==> config.mk <==
export PLATFORM = asap7
export DESIGN_NAME = button_press_classifier_flat
export DESIGN_NICKNAME = d
export VERILOG_FILES = /design/src/rtl/button_press_classifier_if.sv /design/src/rtl/button_press_classifier.sv /design/src/flat_wrapper.sv
export SDC_FILE = /design/constraint.sdc
export NUM_CORES = 1
export LEC_CHECK = 0
export CAP_MARGIN = 30
export CORE_MARGIN = 2.5
export CORE_UTILIZATION = 39
export CORNER = BC
export CTS_CLUSTER_DIAMETER = 50
export DETAILED_ROUTE_END_ITERATION = 6
export DONT_BUFFER_PORTS = 1
export HOLD_SLACK_MARGIN = 3.0
export SYNTH_ARGS = -nofsm -noshare
export SYNTH_HDL_FRONTEND = slang
export SYNTH_SLANG_ARGS = --single-unit
==> constraint.sdc <==
# times in ps, capacitances in fF
create_clock -name clk -period 240 [get_ports clk]
set_input_delay 48 -clock clk [delete_from_list [all_inputs] [get_ports clk]]
set_output_delay 48 -clock clk [all_outputs]
set_load 5 [all_outputs]
==> src/rtl/button_press_classifier_if.sv <==
// Signal bundle between the button debouncer/consumer side and the press classifier.
// The classifier takes the slave view; whoever drives the button level takes master.
interface button_press_classifier_if;
   logic       btn_in;
   logic       short_press;
   logic       long_press;
   logic       double_press;
   logic       long_held;
   logic [7:0] event_count;

   modport master (
      output btn_in,
      input  short_press,
      input  long_press,
      input  double_press,
      input  long_held,
      input  event_count
   );

   modport slave (
      input  btn_in,
      output short_press,
      output long_press,
      output double_press,
      output long_held,
      output event_count
   );
endinterface

==> src/rtl/button_press_classifier.sv <==
// Classifies a debounced button level into short, long and double presses,
// emitting one registered pulse per gesture plus a held-long level and event count.
module button_press_classifier #(
   parameter int                CNT_W      = 24,
   parameter logic [CNT_W-1:0]  LONG_TICKS = 24'd5_000_000,
   parameter logic [CNT_W-1:0]  GAP_TICKS  = 24'd2_500_000
) (
   input  logic                  clk,
   input  logic                  rst,
   button_press_classifier_if.slave bus
);

   localparam logic [2:0] IDLE      = 3'd0;
   localparam logic [2:0] PRESS1    = 3'd1;
   localparam logic [2:0] LONG_HELD = 3'd2;
   localparam logic [2:0] WAIT_GAP  = 3'd3;
   localparam logic [2:0] PRESS2    = 3'd4;

   localparam logic [CNT_W-1:0] ONE       = CNT_W'(1);
   localparam logic [CNT_W-1:0] LONG_LAST = LONG_TICKS - ONE;
   localparam logic [CNT_W-1:0] GAP_LAST  = GAP_TICKS - ONE;

   logic [2:0]       state_reg, state_next;
   logic [CNT_W-1:0] cnt_reg, cnt_next;
   logic             btn_q_reg;
   logic             short_reg, short_next;
   logic             long_reg, long_next;
   logic             double_reg, double_next;
   logic             held_reg, held_next;
   logic [7:0]       count_reg, count_next;

   logic rise;
   logic fall;

   assign rise = bus.btn_in & ~btn_q_reg;
   assign fall = ~bus.btn_in & btn_q_reg;

   always_comb begin
      state_next  = state_reg;
      cnt_next    = cnt_reg;
      short_next  = 1'b0;
      long_next   = 1'b0;
      double_next = 1'b0;
      held_next   = held_reg;

      case (state_reg)
         IDLE: begin
            held_next = 1'b0;
            if (rise) begin
               state_next = PRESS1;
               cnt_next   = '0;
            end
         end
         PRESS1: begin
            // A release on the qualifying edge wins: the gesture stays short.
            if (fall) begin
               state_next = WAIT_GAP;
               cnt_next   = '0;
            end else if (cnt_reg == LONG_LAST) begin
               long_next  = 1'b1;
               held_next  = 1'b1;
               state_next = LONG_HELD;
               cnt_next   = '0;
            end else begin
               cnt_next = cnt_reg + ONE;
            end
         end
         LONG_HELD: begin
            held_next = 1'b1;
            if (fall) begin
               held_next  = 1'b0;
               state_next = IDLE;
               cnt_next   = '0;
            end
         end
         WAIT_GAP: begin
            // A second press on the expiry edge still makes a double.
            if (rise) begin
               state_next = PRESS2;
               cnt_next   = '0;
            end else if (cnt_reg == GAP_LAST) begin
               short_next = 1'b1;
               state_next = IDLE;
               cnt_next   = '0;
            end else begin
               cnt_next = cnt_reg + ONE;
            end
         end
         PRESS2: begin
            if (fall) begin
               double_next = 1'b1;
               state_next  = IDLE;
               cnt_next    = '0;
            end
         end
         default: begin
            state_next = IDLE;
            cnt_next   = '0;
            held_next  = 1'b0;
         end
      endcase

      count_next = count_reg;
      if (short_next | long_next | double_next) begin
         count_next = count_reg + 8'd1;
      end
   end

   always_ff @(posedge clk or negedge rst) begin
      if (!rst) begin
         state_reg  <= IDLE;
         cnt_reg    <= '0;
         btn_q_reg  <= 1'b0;
         short_reg  <= 1'b0;
         long_reg   <= 1'b0;
         double_reg <= 1'b0;
         held_reg   <= 1'b0;
         count_reg  <= 8'd0;
      end else begin
         state_reg  <= state_next;
         cnt_reg    <= cnt_next;
         btn_q_reg  <= bus.btn_in;
         short_reg  <= short_next;
         long_reg   <= long_next;
         double_reg <= double_next;
         held_reg   <= held_next;
         count_reg  <= count_next;
      end
   end

   assign bus.short_press  = short_reg;
   assign bus.long_press   = long_reg;
   assign bus.double_press = double_reg;
   assign bus.long_held    = held_reg;
   assign bus.event_count  = count_reg;

endmodule
==> src/flat_wrapper.sv <==
// flat-port wrapper written by rule: the top's interface ports become plain ports
module button_press_classifier_flat 
#(
   parameter int                CNT_W      = 24,
   parameter logic [CNT_W-1:0]  LONG_TICKS = 24'd5_000_000,
   parameter logic [CNT_W-1:0]  GAP_TICKS  = 24'd2_500_000
)
  (clk, rst, bus_btn_in, bus_short_press, bus_long_press, bus_double_press, bus_long_held, bus_event_count);
  button_press_classifier_if bus_i ();
  input  logic clk;
  input  logic rst;
  input wire logic [$bits(bus_i.btn_in)-1:0] bus_btn_in;
  output wire logic [$bits(bus_i.short_press)-1:0] bus_short_press;
  output wire logic [$bits(bus_i.long_press)-1:0] bus_long_press;
  output wire logic [$bits(bus_i.double_press)-1:0] bus_double_press;
  output wire logic [$bits(bus_i.long_held)-1:0] bus_long_held;
  output wire logic [$bits(bus_i.event_count)-1:0] bus_event_count;
  assign bus_i.btn_in = bus_btn_in;
  assign bus_short_press = bus_i.short_press;
  assign bus_long_press = bus_i.long_press;
  assign bus_double_press = bus_i.double_press;
  assign bus_long_held = bus_i.long_held;
  assign bus_event_count = bus_i.event_count;
  button_press_classifier #(.CNT_W(CNT_W), .LONG_TICKS(LONG_TICKS), .GAP_TICKS(GAP_TICKS)) u_core (.clk(clk), .rst(rst), .bus(bus_i));
endmodule
# [Word level (Yosys, flattened, before mapping)]
# Cells that the tools add are included.
[totals] register_bits=40 latch_bits=0 ramBits=0 romBits=0 input_bits=3 out_inout_bits=12 elab_cells=61 n_memories=0
[op_classes] addsub=2 mul=0 div=0 n_lt_le_gt_ge=0 eq_ne=12 n_shift=0 mux=26 bitwise_logic=7 n_reduce_logical=6
[ops] op="24-bit 2-to-1 mux" count=6
[ops] op="24-bit case mux with 4 select lines" count=1
[ops] op="24-bit by 1-bit adder with 24-bit output (second input constant)" count=1
[ops] op="24-bit by 22-bit equality test with 1-bit output (second input constant)" count=1
[ops] op="24-bit by 23-bit equality test with 1-bit output (second input constant)" count=1
[ops] op="3-bit 2-to-1 mux" count=6
[ops] op="3-bit case mux with 4 select lines" count=1
[ops] op="1-bit 2-to-1 mux" count=11
[ops] op="8-bit by 1-bit adder with 8-bit output (second input constant)" count=1
[ops] op="3-bit by 2-bit equality test with 1-bit output (second input constant)" count=2
[ops] op="2-bit by 1-bit != test with 1-bit output (second input constant)" count=3
[ops] op="3-bit by 1-bit != test with 1-bit output (second input constant)" count=2
[ops] op="4-bit AND reduction" count=1
[ops] op="2-bit OR reduction" count=2
[ops] op="3-bit by 1-bit equality test with 1-bit output (second input constant)" count=1
[ops] op="3-bit equality test (second input constant)" count=1
[ops] op="3-bit zero test" count=1
[ops] op="1-bit inverter" count=3
[ops] op="1-bit case mux with 3 select lines" count=1
[ops] op="3-bit AND reduction" count=1
[ops] op="1-bit AND" count=2
[ops] op="2-bit != test (second input constant)" count=1
[ops] op="1-bit bitwise OR" count=2
[ops] op="2-bit AND reduction" count=1

# [Longest topological paths before layout]
# Gate-level depths: netlist of run 1.
[depth] word_depth=6 depth_mapped=8 ltp_nobuf=6

# [Least setup slack after synthesis of run 1]
# OpenSTA, ideal clock, no wires.
[synth_path] kind="flip-flop to flip-flop" from="register u_core.cnt_reg[1]" to="register u_core.cnt_reg[21]" setup_time_ps=14.8 t_arrival_ps=258.1 t_required_ps=225.2 setup_slack_ps=-32.9 path_stages_with_launch=8 path_buffers=1 period_less_slack_ps=272.9 path_cell_list="DFFASRHQNx1 > OR5x1 > OR4x1 > OR5x1 > BUFx6f > OR4x1 > NAND2x1 > AND3x2"
[synth_via] elab_chain_len=4 word_cells_on_any_way=8 cone_classes="add/sub (1); eq/ne (2); mux (5)"
[synth_lines] element="start, declared" line_no="button_press_classifier.sv:24" rtl="logic [CNT_W-1:0] cnt_reg, cnt_next;"
[synth_lines] element="start signal, assigned" line_no="button_press_classifier.sv:121" rtl="cnt_reg <= cnt_next;"
[synth_lines] element="24-bit by 1-bit adder with 24-bit output, or another cell as far along" line_no="button_press_classifier.sv:65, button_press_classifier.sv:86"
[synth_lines] element="24-bit 2-to-1 mux (on tied branches)" line_no="button_press_classifier.sv:59, button_press_classifier.sv:81"
[synth_lines] element="24-bit 2-to-1 mux (on tied branches)" line_no="button_press_classifier.sv:56, button_press_classifier.sv:78"
[synth_lines] element="24-bit case mux with 4 select lines *" line_no="button_press_classifier.sv:46" rtl="case (state_reg)"
# Mark *: on every way between the ends. The rest lies on a longest branch, timed or not.
# A chain may end at the register's enable or synchronous reset.

# [Worst setup path after layout of run 1]
[layout_path] from="register u_core.cnt_reg[4]" to="register u_core.cnt_reg[15]"
# The elaborated chain is that of the path after synthesis.

==> flow_summary.yaml, run 1 <==
synthesis:
  synthTopCellsByCount: "DFFASRHQNx1 (40), INVx1 (38), OR4x1 (19)"
  syn-cell-area_um2: 34.4
  synth-async-reset-ratio: 1.00
  yosysWarnings: 1
  synthCells: 249
  synth_top_area_share: 0.441
  synth.avg_cell_area_um2: 0.138
  synth_ff_type: "DFFASRHQNx1"
  synthTopCellsByArea: "DFFASRHQNx1 (44%), OR4x1 (5.6%), INVx1 (4.8%)"
  seq_area_frac_synth: 0.441
  yosysUniqueCellTypes: 30
  synth_most_common_cell: "DFFASRHQNx1"
  synth_seq_cells: 40
  yosysTopAreaCell: "DFFASRHQNx1"
timing:
  fin_skew_ps: 4.34
  timing.fmax_mhz: 4040
  setup_violations: 6
  final-max-slew-violation-count: 0
  setup_slack_ps: -7.24
  min_period_over_period: 1.03
  tightest_slew_ps: 138
  rsz0062_at_grt: "true"
  max-slew-margin-rel: 0.568
  final_hold_viol_count: 0
  hold_slack_ps: 15.0
  min_period_ps: 247
place:
  gp_congestion: 0.547
  pre_cts_ws_ps: -21.2
  io_buffers: 0
  place_hpwl_um: 488
pwr:
  p_clk_frac: 0.171
  powerDensity_nw_per_um2: 18500
  switching_share: 0.441
  intPower_uw: 436
  p_leak_nw: 23.7
  pwr-share-comb: 0.496
  p_sw_uw: 344
  irDropWorstVdd_uv: 5640
  pwr-share-seq: 0.334
floorplanning:
  row_count: 34
  die_y_um: 14.4
  ios: 15
  start_util: 0.401
  core_area_um2: 85.8
  die-area_um2: 207
  die_x_um: 14.4
worst_setup_path:
  critPathLaunchType: "register"
  criticalPathCategory: "reg -> reg"
  path_cells: "OR5x1 -> OR4x1 -> OR5x1 -> BUFx3 -> BUFx6f -> OR3x1 -> NAND2x1 -> AND3x1"
  cp-end-kind: "register"
  required_ps: 268
  timing.critical_path.mode_cell: "OR5x1"
  cp.arrival_ps: 275
  slowest_stage: "DFFASRHQNx1"
  path_max_fanout: 4
  max_stage_delay_ps: 51
layout:
  diodes: 0
  largest_reg_flops: 24
  fill_cells: 452
  layout.nets: 332
  area_growth_pct: 22.4
  final_layout_size_suffix_gt1_frac: 0.294
detailed_routing:
  wl_m2_um: 290
  dr_wl_m3_um: 313
  wl_m4_um: 36
  vias_per_cell: 6.24
  drc_errors: 0
  drtAntennaViolNets: 0
  drt_iter0_markers: 76
  first_pass_iters: 4
  wl_um: 650
  vias: 2482
  wl_per_cell_um: 1.63
clock_tree:
  clockBufferDepth: 2
  clk_pin_slew_ps: 31
  cts_tree: "built"
  cts.sinks: 40
  root_buffer: "BUFx2"
  htreeDepth: 2
  numCtsBuffers: 5
  clock_latency_ps: 41
run:
  maxCapViolations: 0
global_route:
  grt_first_pass_wirelength_um: 1050
  grt_pass1_vias: 2189
  track_usage: 0.0375
  grt_overflow_total: 0
  grt_max_degree: 41
min_path:
  hp-class: "in -> reg"
status:
  violations: "negative setup slack"
  status: "finished, violations left"
==> logic make-up after synthesis <==
family          count (synthesis)  share of synthesized area
simple gates                  101                      0.282
flops                          40                      0.441
compound gates                 46                      0.147
other cells                     1                    0.00127
buf+inv                        50                     0.0780
xor+xnor                       11                     0.0513
==> repair_timing <==
item,4_1_cts,5_1_grt
resized for setup,1,3
pin swaps,6,7
endpoints found under the setup margin,23,19
endpoints found under the hold margin,41,0
setup buffers,6,4
hold buffers,3,0
==> layout make-up <==
| cell class | instances | area, µm² | area share |
|---|---|---|---|
| multi-input cells | 158 | 16.8 | 0.398 |
| flip-flops and latches | 40 | 15.2 | 0.360 |
| repair buffers | 46 | 4.16 | 0.0987 |
| well taps | 68 | 1.98 | 0.0471 |
| tie cells | 40 | 1.75 | 0.0415 |
| inverters | 38 | 1.66 | 0.0395 |
| clock buffers | 5 | 0.365 | 0.00865 |
| clock inverters | 3 | 0.277 | 0.00658 |
==> stage by stage <==
step / TNS (ps) / cells / power, mW / utilization / instance area, µm²
after detailed placement: -139 / 377 / 0.639 / 0.467 / 40.1
after global placement: -101 / 377 / 0.638 / 0.467 / 40.1
after CTS: -47.3 / 394 / 0.781 / 0.484 / 41.5
after floorplan: -189 / 288 / 0.566 / - / 36.1
final: -19.4 / 398 / 0.780 / 0.491 / 42.1
after global routing: -71.6 / 398 / 0.813 / 0.491 / 42.1
==> power groups by stage <==
stage,logic [mW],registers [mW],clock network (mW)
after detailed placement,0.368,0.271,0
final,0.387,0.260,0.133
after CTS,0.383,0.261,0.136
after global placement,0.367,0.270,0
after global routing,0.405,0.263,0.144
after floorplan,0.304,0.262,0
==> cell usage in the layout (no fill, tap or decap), drive strengths merged <==
master and n:
BUF 51, INV 41, DFFASRHQN 40, TIEHI 40
OR4 19, AO21 18, OR3 14, AND3 13
NAND2 12, XNOR2 10, OAI21 10, AND4 9
AND2 8, NOR2 7, OR2 7, OR5 6
AND5 6, OA21 5, OA211 5, AO22 3
AO31 1, AOI22 1, AOI211 1, XOR2 1
OAI22 1, AOI21 1
==> worst max-delay path: cells and delay by family (launching register included) <==
family / cells / cell delay (ps)
simple gates: 6 / 150
flops: 1 / 51
buf+inv: 2 / 33
==> layer usage <==
| metal | vias to the layer above | share of wire | global-route usage |
|---|---|---|---|
| M7 | - | 0 | 0 |
| M6 | 0 | 0 | 0 |
| M5 | 0 | 0.015 | 0.00785 |
| M4 | 11 | 0.055 | 0.0101 |
| M3 | 102 | 0.48 | 0.0740 |
| M2 | 1377 | 0.45 | 0.0892 |
| M1 | 992 | - | - |
==> path summary, 6_finish.rpt <==
check / start / slack, ps / cells past startpoint / end
min in group asynchronous: rst / 23 / 1 / u_core.bus.event_count[5]
hold / removal: bus_btn_in / 15 / 2 / u_core.btn_q_reg
setup / recovery: u_core.cnt_reg[4] / -7 / 8 / u_core.cnt_reg[15]
setup reg to reg: u_core.cnt_reg[4] / -7 / 8 / u_core.cnt_reg[15]
max in group asynchronous: rst / 181 / 1 / u_core.cnt_reg[0]
hold reg to reg: u_core.bus.event_count[7] / 53 / 1 / u_core.bus.event_count[7]
(Power assumes the default switching activity.)
==> inputs of run 2 (changes only) <==
--- a/config.mk
+++ b/config.mk
@@ -6,13 +6,17 @@
 export NUM_CORES = 1
 export LEC_CHECK = 0
 export CAP_MARGIN = 30
+export CELL_PAD_IN_SITES_DETAIL_PLACEMENT = 1
+export CELL_PAD_IN_SITES_GLOBAL_PLACEMENT = 2
 export CORE_MARGIN = 2.5
 export CORE_UTILIZATION = 39
 export CORNER = BC
+export CTS_BUF_LIST = BUFx8_ASAP7_75t_R BUFx16f_ASAP7_75t_R
 export CTS_CLUSTER_DIAMETER = 50
 export DETAILED_ROUTE_END_ITERATION = 6
 export DONT_BUFFER_PORTS = 1
 export HOLD_SLACK_MARGIN = 3.0
+export PLACE_DENSITY_LB_ADDON = 0.1
 export SYNTH_ARGS = -nofsm -noshare
 export SYNTH_HDL_FRONTEND = slang
 export SYNTH_SLANG_ARGS = --single-unit
==> flow_summary.yaml, run 2 (synthesis results as in run 1) <==
floorplanning:
  ios: 15
  die_y_um: 14.4
  die_x_um: 14.4
  start_util: 0.401
  die-area_um2: 207
  row_count: 34
  core_area_um2: 85.8
pwr:
  irDropWorstVdd_uv: 5070
  p_leak_nw: 23.1
  pwr-share-comb: 0.467
  powerDensity_nw_per_um2: 20400
  p_sw_uw: 350
  switching_share: 0.410
  intPower_uw: 503
  pwr-share-seq: 0.305
  p_clk_frac: 0.228
  fin_total_pwr_uw: 854
detailed_routing:
  drc_errors: 0
  wl_m4_um: 36
  wl_m2_um: 309
  drtAntennaViolNets: 0
  vias_per_cell: 6.39
  dr_wl_m3_um: 378
  vias: 2519
  first_pass_iters: 2
  wl_um: 737
  wl_per_cell_um: 1.87
  drt_iter0_markers: 38
timing:
  setup_violations: 0
  setup_slack_ps: 1.64
  final-max-slew-violation-count: 0
  min_period_over_period: 0.993
  final_hold_viol_count: 0
  setup_tns_ps: 0
  timing.fmax_mhz: 4200
  max-slew-margin-rel: 0.590
  rsz0062_at_grt: "true"
  hold_slack_ps: 9.64
  tightest_slew_ps: 131
  min_period_ps: 238
  fin_skew_ps: 3.35
global_route:
  grt_overflow_total: 0
  grt_pass1_vias: 2372
  track_usage: 0.0421
  grt_max_degree: 41
  grt_first_pass_wirelength_um: 1170
clock_tree:
  numCtsBuffers: 5
  cts.sinks: 40
  root_buffer: "BUFx8"
  clockBufferDepth: 2
  htreeDepth: 2
  clock_latency_ps: 38
  cts_tree: "built"
  clk_pin_slew_ps: 13
status:
  status: "finished clean"
worst_setup_path:
  cp-end-kind: "register"
  critPathLaunchType: "register"
  criticalPathCategory: "reg -> reg"
  cp.arrival_ps: 262
  rr_worst_depth: 7
  required_ps: 263
  path_max_fanout: 7
layout:
  fill_cells: 603
  fin_cells: 394
  most-common-layout-cells: "BUFx3 (40), DFFASRHQNx1 (40), TIEHIx1 (40), INVx1 (38), OR4x1 (19)"
  utilization: 0.488
  diodes: 0
  area_growth_pct: 21.6
  design_area_um2: 41.8
  largest_reg_flops: 24
  final_layout_size_suffix_gt1_frac: 0.285
  layout.nets: 328
  seq_area_um2: 15.2
  multiInputGateArea_um2: 16.5
place:
  place_hpwl_um: 571
  gp_congestion: 0.552
  pre_cts_ws_ps: -5.19
  placed_cell_area_um2: 40.1
  place_inst: 378
  io_buffers: 0
min_path:
  whs_path_depth: 1
  hp-class: "in -> reg"
run:
  maxCapViolations: 0
-- run 2: changes by cell type in the layout (fill, tap and decap cells not counted), sizes merged --
cell / delta
BUF: -4
-- run 2: final cells by class --
class,count,area share
clock inverters,3,0.00523
multi-input cells,158,0.395
well taps,68,0.0474
repair buffers,42,0.0871
flip-flops and latches,40,0.362
inverters,38,0.0397
clock buffers,5,0.0209
tie cells,40,0.0418
-- run 2: critical path, cell delays in order (launching register included) --
cell	delay [ps]
DFFASRHQNx1	43
OR5x1	37
OR4x1	28
OR5x1	34
BUFx3	21
OR4x1	31
NAND2x1	10
AND3x2	20
-- run 2: final timing paths --
path                                       to               from  slack [ps]
hold reg to reg             u_core.cnt_reg[5]  u_core.cnt_reg[5]          46
max in group asynchronous   u_core.cnt_reg[8]                rst         180
min in group asynchronous  u_core.cnt_reg[14]                rst          34
setup / recovery           u_core.cnt_reg[21]  u_core.cnt_reg[3]           2
setup reg to reg           u_core.cnt_reg[21]  u_core.cnt_reg[3]           2
hold / removal               u_core.btn_q_reg         bus_btn_in          10
-- run 2: power groups by stage --
| stage | combinational [mW] | sequential [mW] | clock, mW |
|---|---|---|---|
| 6_report | 0.398 | 0.261 | 0.195 |
| 4_1_cts | 0.386 | 0.262 | 0.197 |
| 5_1_grt | 0.416 | 0.264 | 0.204 |
| 3_3_place_gp | 0.372 | 0.267 | 0 |
| 2_1_floorplan | 0.304 | 0.262 | 0 |
| 3_5_place_dp | 0.374 | 0.267 | 0 |
-- run 2: per-layer routing --
layer  track usage  share of wire  vias to the layer above
M3          0.0864           0.51                       83
M2          0.0969           0.42                     1442
M6               0              0                        0
M1               -              -                      984
M7               0              0                        -
M5         0.00918          0.018                        0
M4          0.0107          0.049                       10
-- run 2: what timing repair did --
item,in CTS,in global routing
setup buffers,1,5
resized for setup,1,1
hold buffers,2,0
pin swaps,2,1
setup endpoints to repair,9,13
hold endpoints to repair,41,0
cloned,0,0
==> inputs of run 3 (changes only) <==
--- a/config.mk
+++ b/config.mk
@@ -17,6 +17,8 @@
 export DONT_BUFFER_PORTS = 1
 export HOLD_SLACK_MARGIN = 3.0
 export PLACE_DENSITY_LB_ADDON = 0.1
+export RECOVER_POWER = 100
+export SKIP_LAST_GASP = 1
 export SYNTH_ARGS = -nofsm -noshare
 export SYNTH_HDL_FRONTEND = slang
 export SYNTH_SLANG_ARGS = --single-unit
==> flow_summary.yaml, run 3 (synthesis results as in run 1) <==
status:
  status: "finished clean"
detailed_routing:
  wl_m2_um: 310
  wl_m4_um: 35
  dr_wl_m3_um: 378
  wl_um: 738
  vias_per_cell: 6.41
  first_pass_iters: 2
  vias: 2525
  drtAntennaViolNets: 0
  drc_errors: 0
  drt_iter0_markers: 38
  wl_per_cell_um: 1.87
worst_setup_path:
  slowest_stage: "DFFASRHQNx1"
  cp.arrival_ps: 262
  critPathLaunchType: "register"
  rr_worst_depth: 7
  required_ps: 263
  cp-end-kind: "register"
  rrSetupSlack_ps: 2
  path_max_fanout: 7
  max_stage_delay_ps: 43
  criticalPathCategory: "reg -> reg"
  path_cells: "OR5x1 -> OR4x1 -> OR5x1 -> BUFx3 -> OR4x1 -> NAND2x1 -> AND3x2"
min_path:
  hp-class: "in -> reg"
  whs_path_depth: 1
pwr:
  p_clk_frac: 0.230
  pwr-share-comb: 0.464
  powerDensity_nw_per_um2: 20300
  pwr-share-seq: 0.307
  p_leak_nw: 22.9
  intPower_uw: 499
  irDropWorstVdd_uv: 5040
  p_sw_uw: 350
  fin_total_pwr_uw: 849
  switching_share: 0.413
timing:
  min_period_over_period: 0.993
  max-slew-margin-rel: 0.588
  rsz0062_at_grt: "true"
  final_hold_viol_count: 0
  fin_skew_ps: 3.35
  tightest_slew_ps: 132
  setup_violations: 0
  setup_tns_ps: 0
  hold_slack_ps: 9.61
  timing.fmax_mhz: 4200
  final-max-slew-violation-count: 0
  min_period_ps: 238
floorplanning:
  die-area_um2: 207
  ios: 15
  die_x_um: 14.4
  start_util: 0.401
  die_y_um: 14.4
  core_area_um2: 85.8
  row_count: 34
place:
  place_hpwl_um: 571
  io_buffers: 0
  placed_cell_area_um2: 40.1
  gp_congestion: 0.552
layout:
  final_layout_size_suffix_gt1_frac: 0.282
  diodes: 0
  multiInputGateArea_um2: 16.5
  utilization: 0.487
  fill_cells: 602
  layout.nets: 328
  design_area_um2: 41.8
  area_growth_pct: 21.4
  seq_area_um2: 15.2
  most-common-layout-cells: "DFFASRHQNx1 (40), TIEHIx1 (40), INVx1 (38), BUFx3 (35), OR4x1 (19)"
  largest_reg_flops: 24
clock_tree:
  cts_tree: "built"
  numCtsBuffers: 5
  clockBufferDepth: 2
  root_buffer: "BUFx8"
  clk_pin_slew_ps: 13
  clock_latency_ps: 38
  htreeDepth: 2
  cts.sinks: 40
global_route:
  grt_first_pass_wirelength_um: 1170
  grt_overflow_total: 0
  grt_max_degree: 41
  grt_pass1_vias: 2372
  track_usage: 0.0421
run:
  maxCapViolations: 0
-- run 3: changes by cell type in the layout (fill, tap and decap cells not counted) --
cell,delta
AND4x2,-1
AND4x1,+1
BUFx3,-5
BUFx2,+5
-- run 3: cell type report --
| type | instances | area share |
|---|---|---|
| Clock buffer | 5 | 0.0209 |
| Sequential cell | 40 | 0.363 |
| Tap cell | 68 | 0.0475 |
| Timing Repair Buffer | 42 | 0.0855 |
| Tie cell | 40 | 0.0419 |
| Multi-Input combinational cell | 158 | 0.396 |
| Clock inverter | 3 | 0.00524 |
| Inverter | 38 | 0.0398 |
-- run 3: path summary, 6_finish.rpt --
path / to / from
max: u_core.cnt_reg[21] / u_core.cnt_reg[3]
min: u_core.btn_q_reg / bus_btn_in
max reg2reg: u_core.cnt_reg[21] / u_core.cnt_reg[3]
min reg2reg: u_core.cnt_reg[5] / u_core.cnt_reg[5]
max in group asynchronous: u_core.cnt_reg[4] / rst
min in group asynchronous: u_core.cnt_reg[14] / rst
-- run 3: per-layer routing --
layer | GRT usage | vias to the layer above | share of wire
M5 | 0.00918 | 0 | 0.018
M4 | 0.0107 | 10 | 0.047
M1 | - | 984 | -
M7 | 0 | - | 0
M2 | 0.0969 | 1447 | 0.42
M6 | 0 | 0 | 0
M3 | 0.0864 | 84 | 0.51
-- run 3: metrics by stage --
stage | worst slack, ps | instances
after detailed placement | -5.19 | 378
after floorplan | -25.5 | 288
after global routing | -5.54 | 394
after CTS | 0.575 | 389
after global placement | -3.25 | 378
final | 1.63 | 394
-- run 3: worst max-delay path: cells and delay by family (launching register included) --
| kind | cells | cell delay [ps] |
|---|---|---|
| flip-flops | 1 | 43 |
| buffers and inverters | 1 | 21 |
| AND/OR/NAND/NOR | 6 | 160 |
-- run 3: repair_timing --
action / in CTS / in global routing
setup endpoints to repair: 9 / 13
hold endpoints to repair: 41 / 0
hold buffers: 2 / 0
pin swaps: 2 / 1
setup buffers: 1 / 5
resized for setup: 1 / 1
-- run 3: power by group through the flow --
stage	combinational (mW)	sequential, mW	clock, mW
finish	0.393	0.260	0.195
global route	0.411	0.264	0.204
CTS	0.386	0.262	0.197
detailed placement	0.374	0.267	0
global placement	0.372	0.267	0
floorplan	0.304	0.262	0
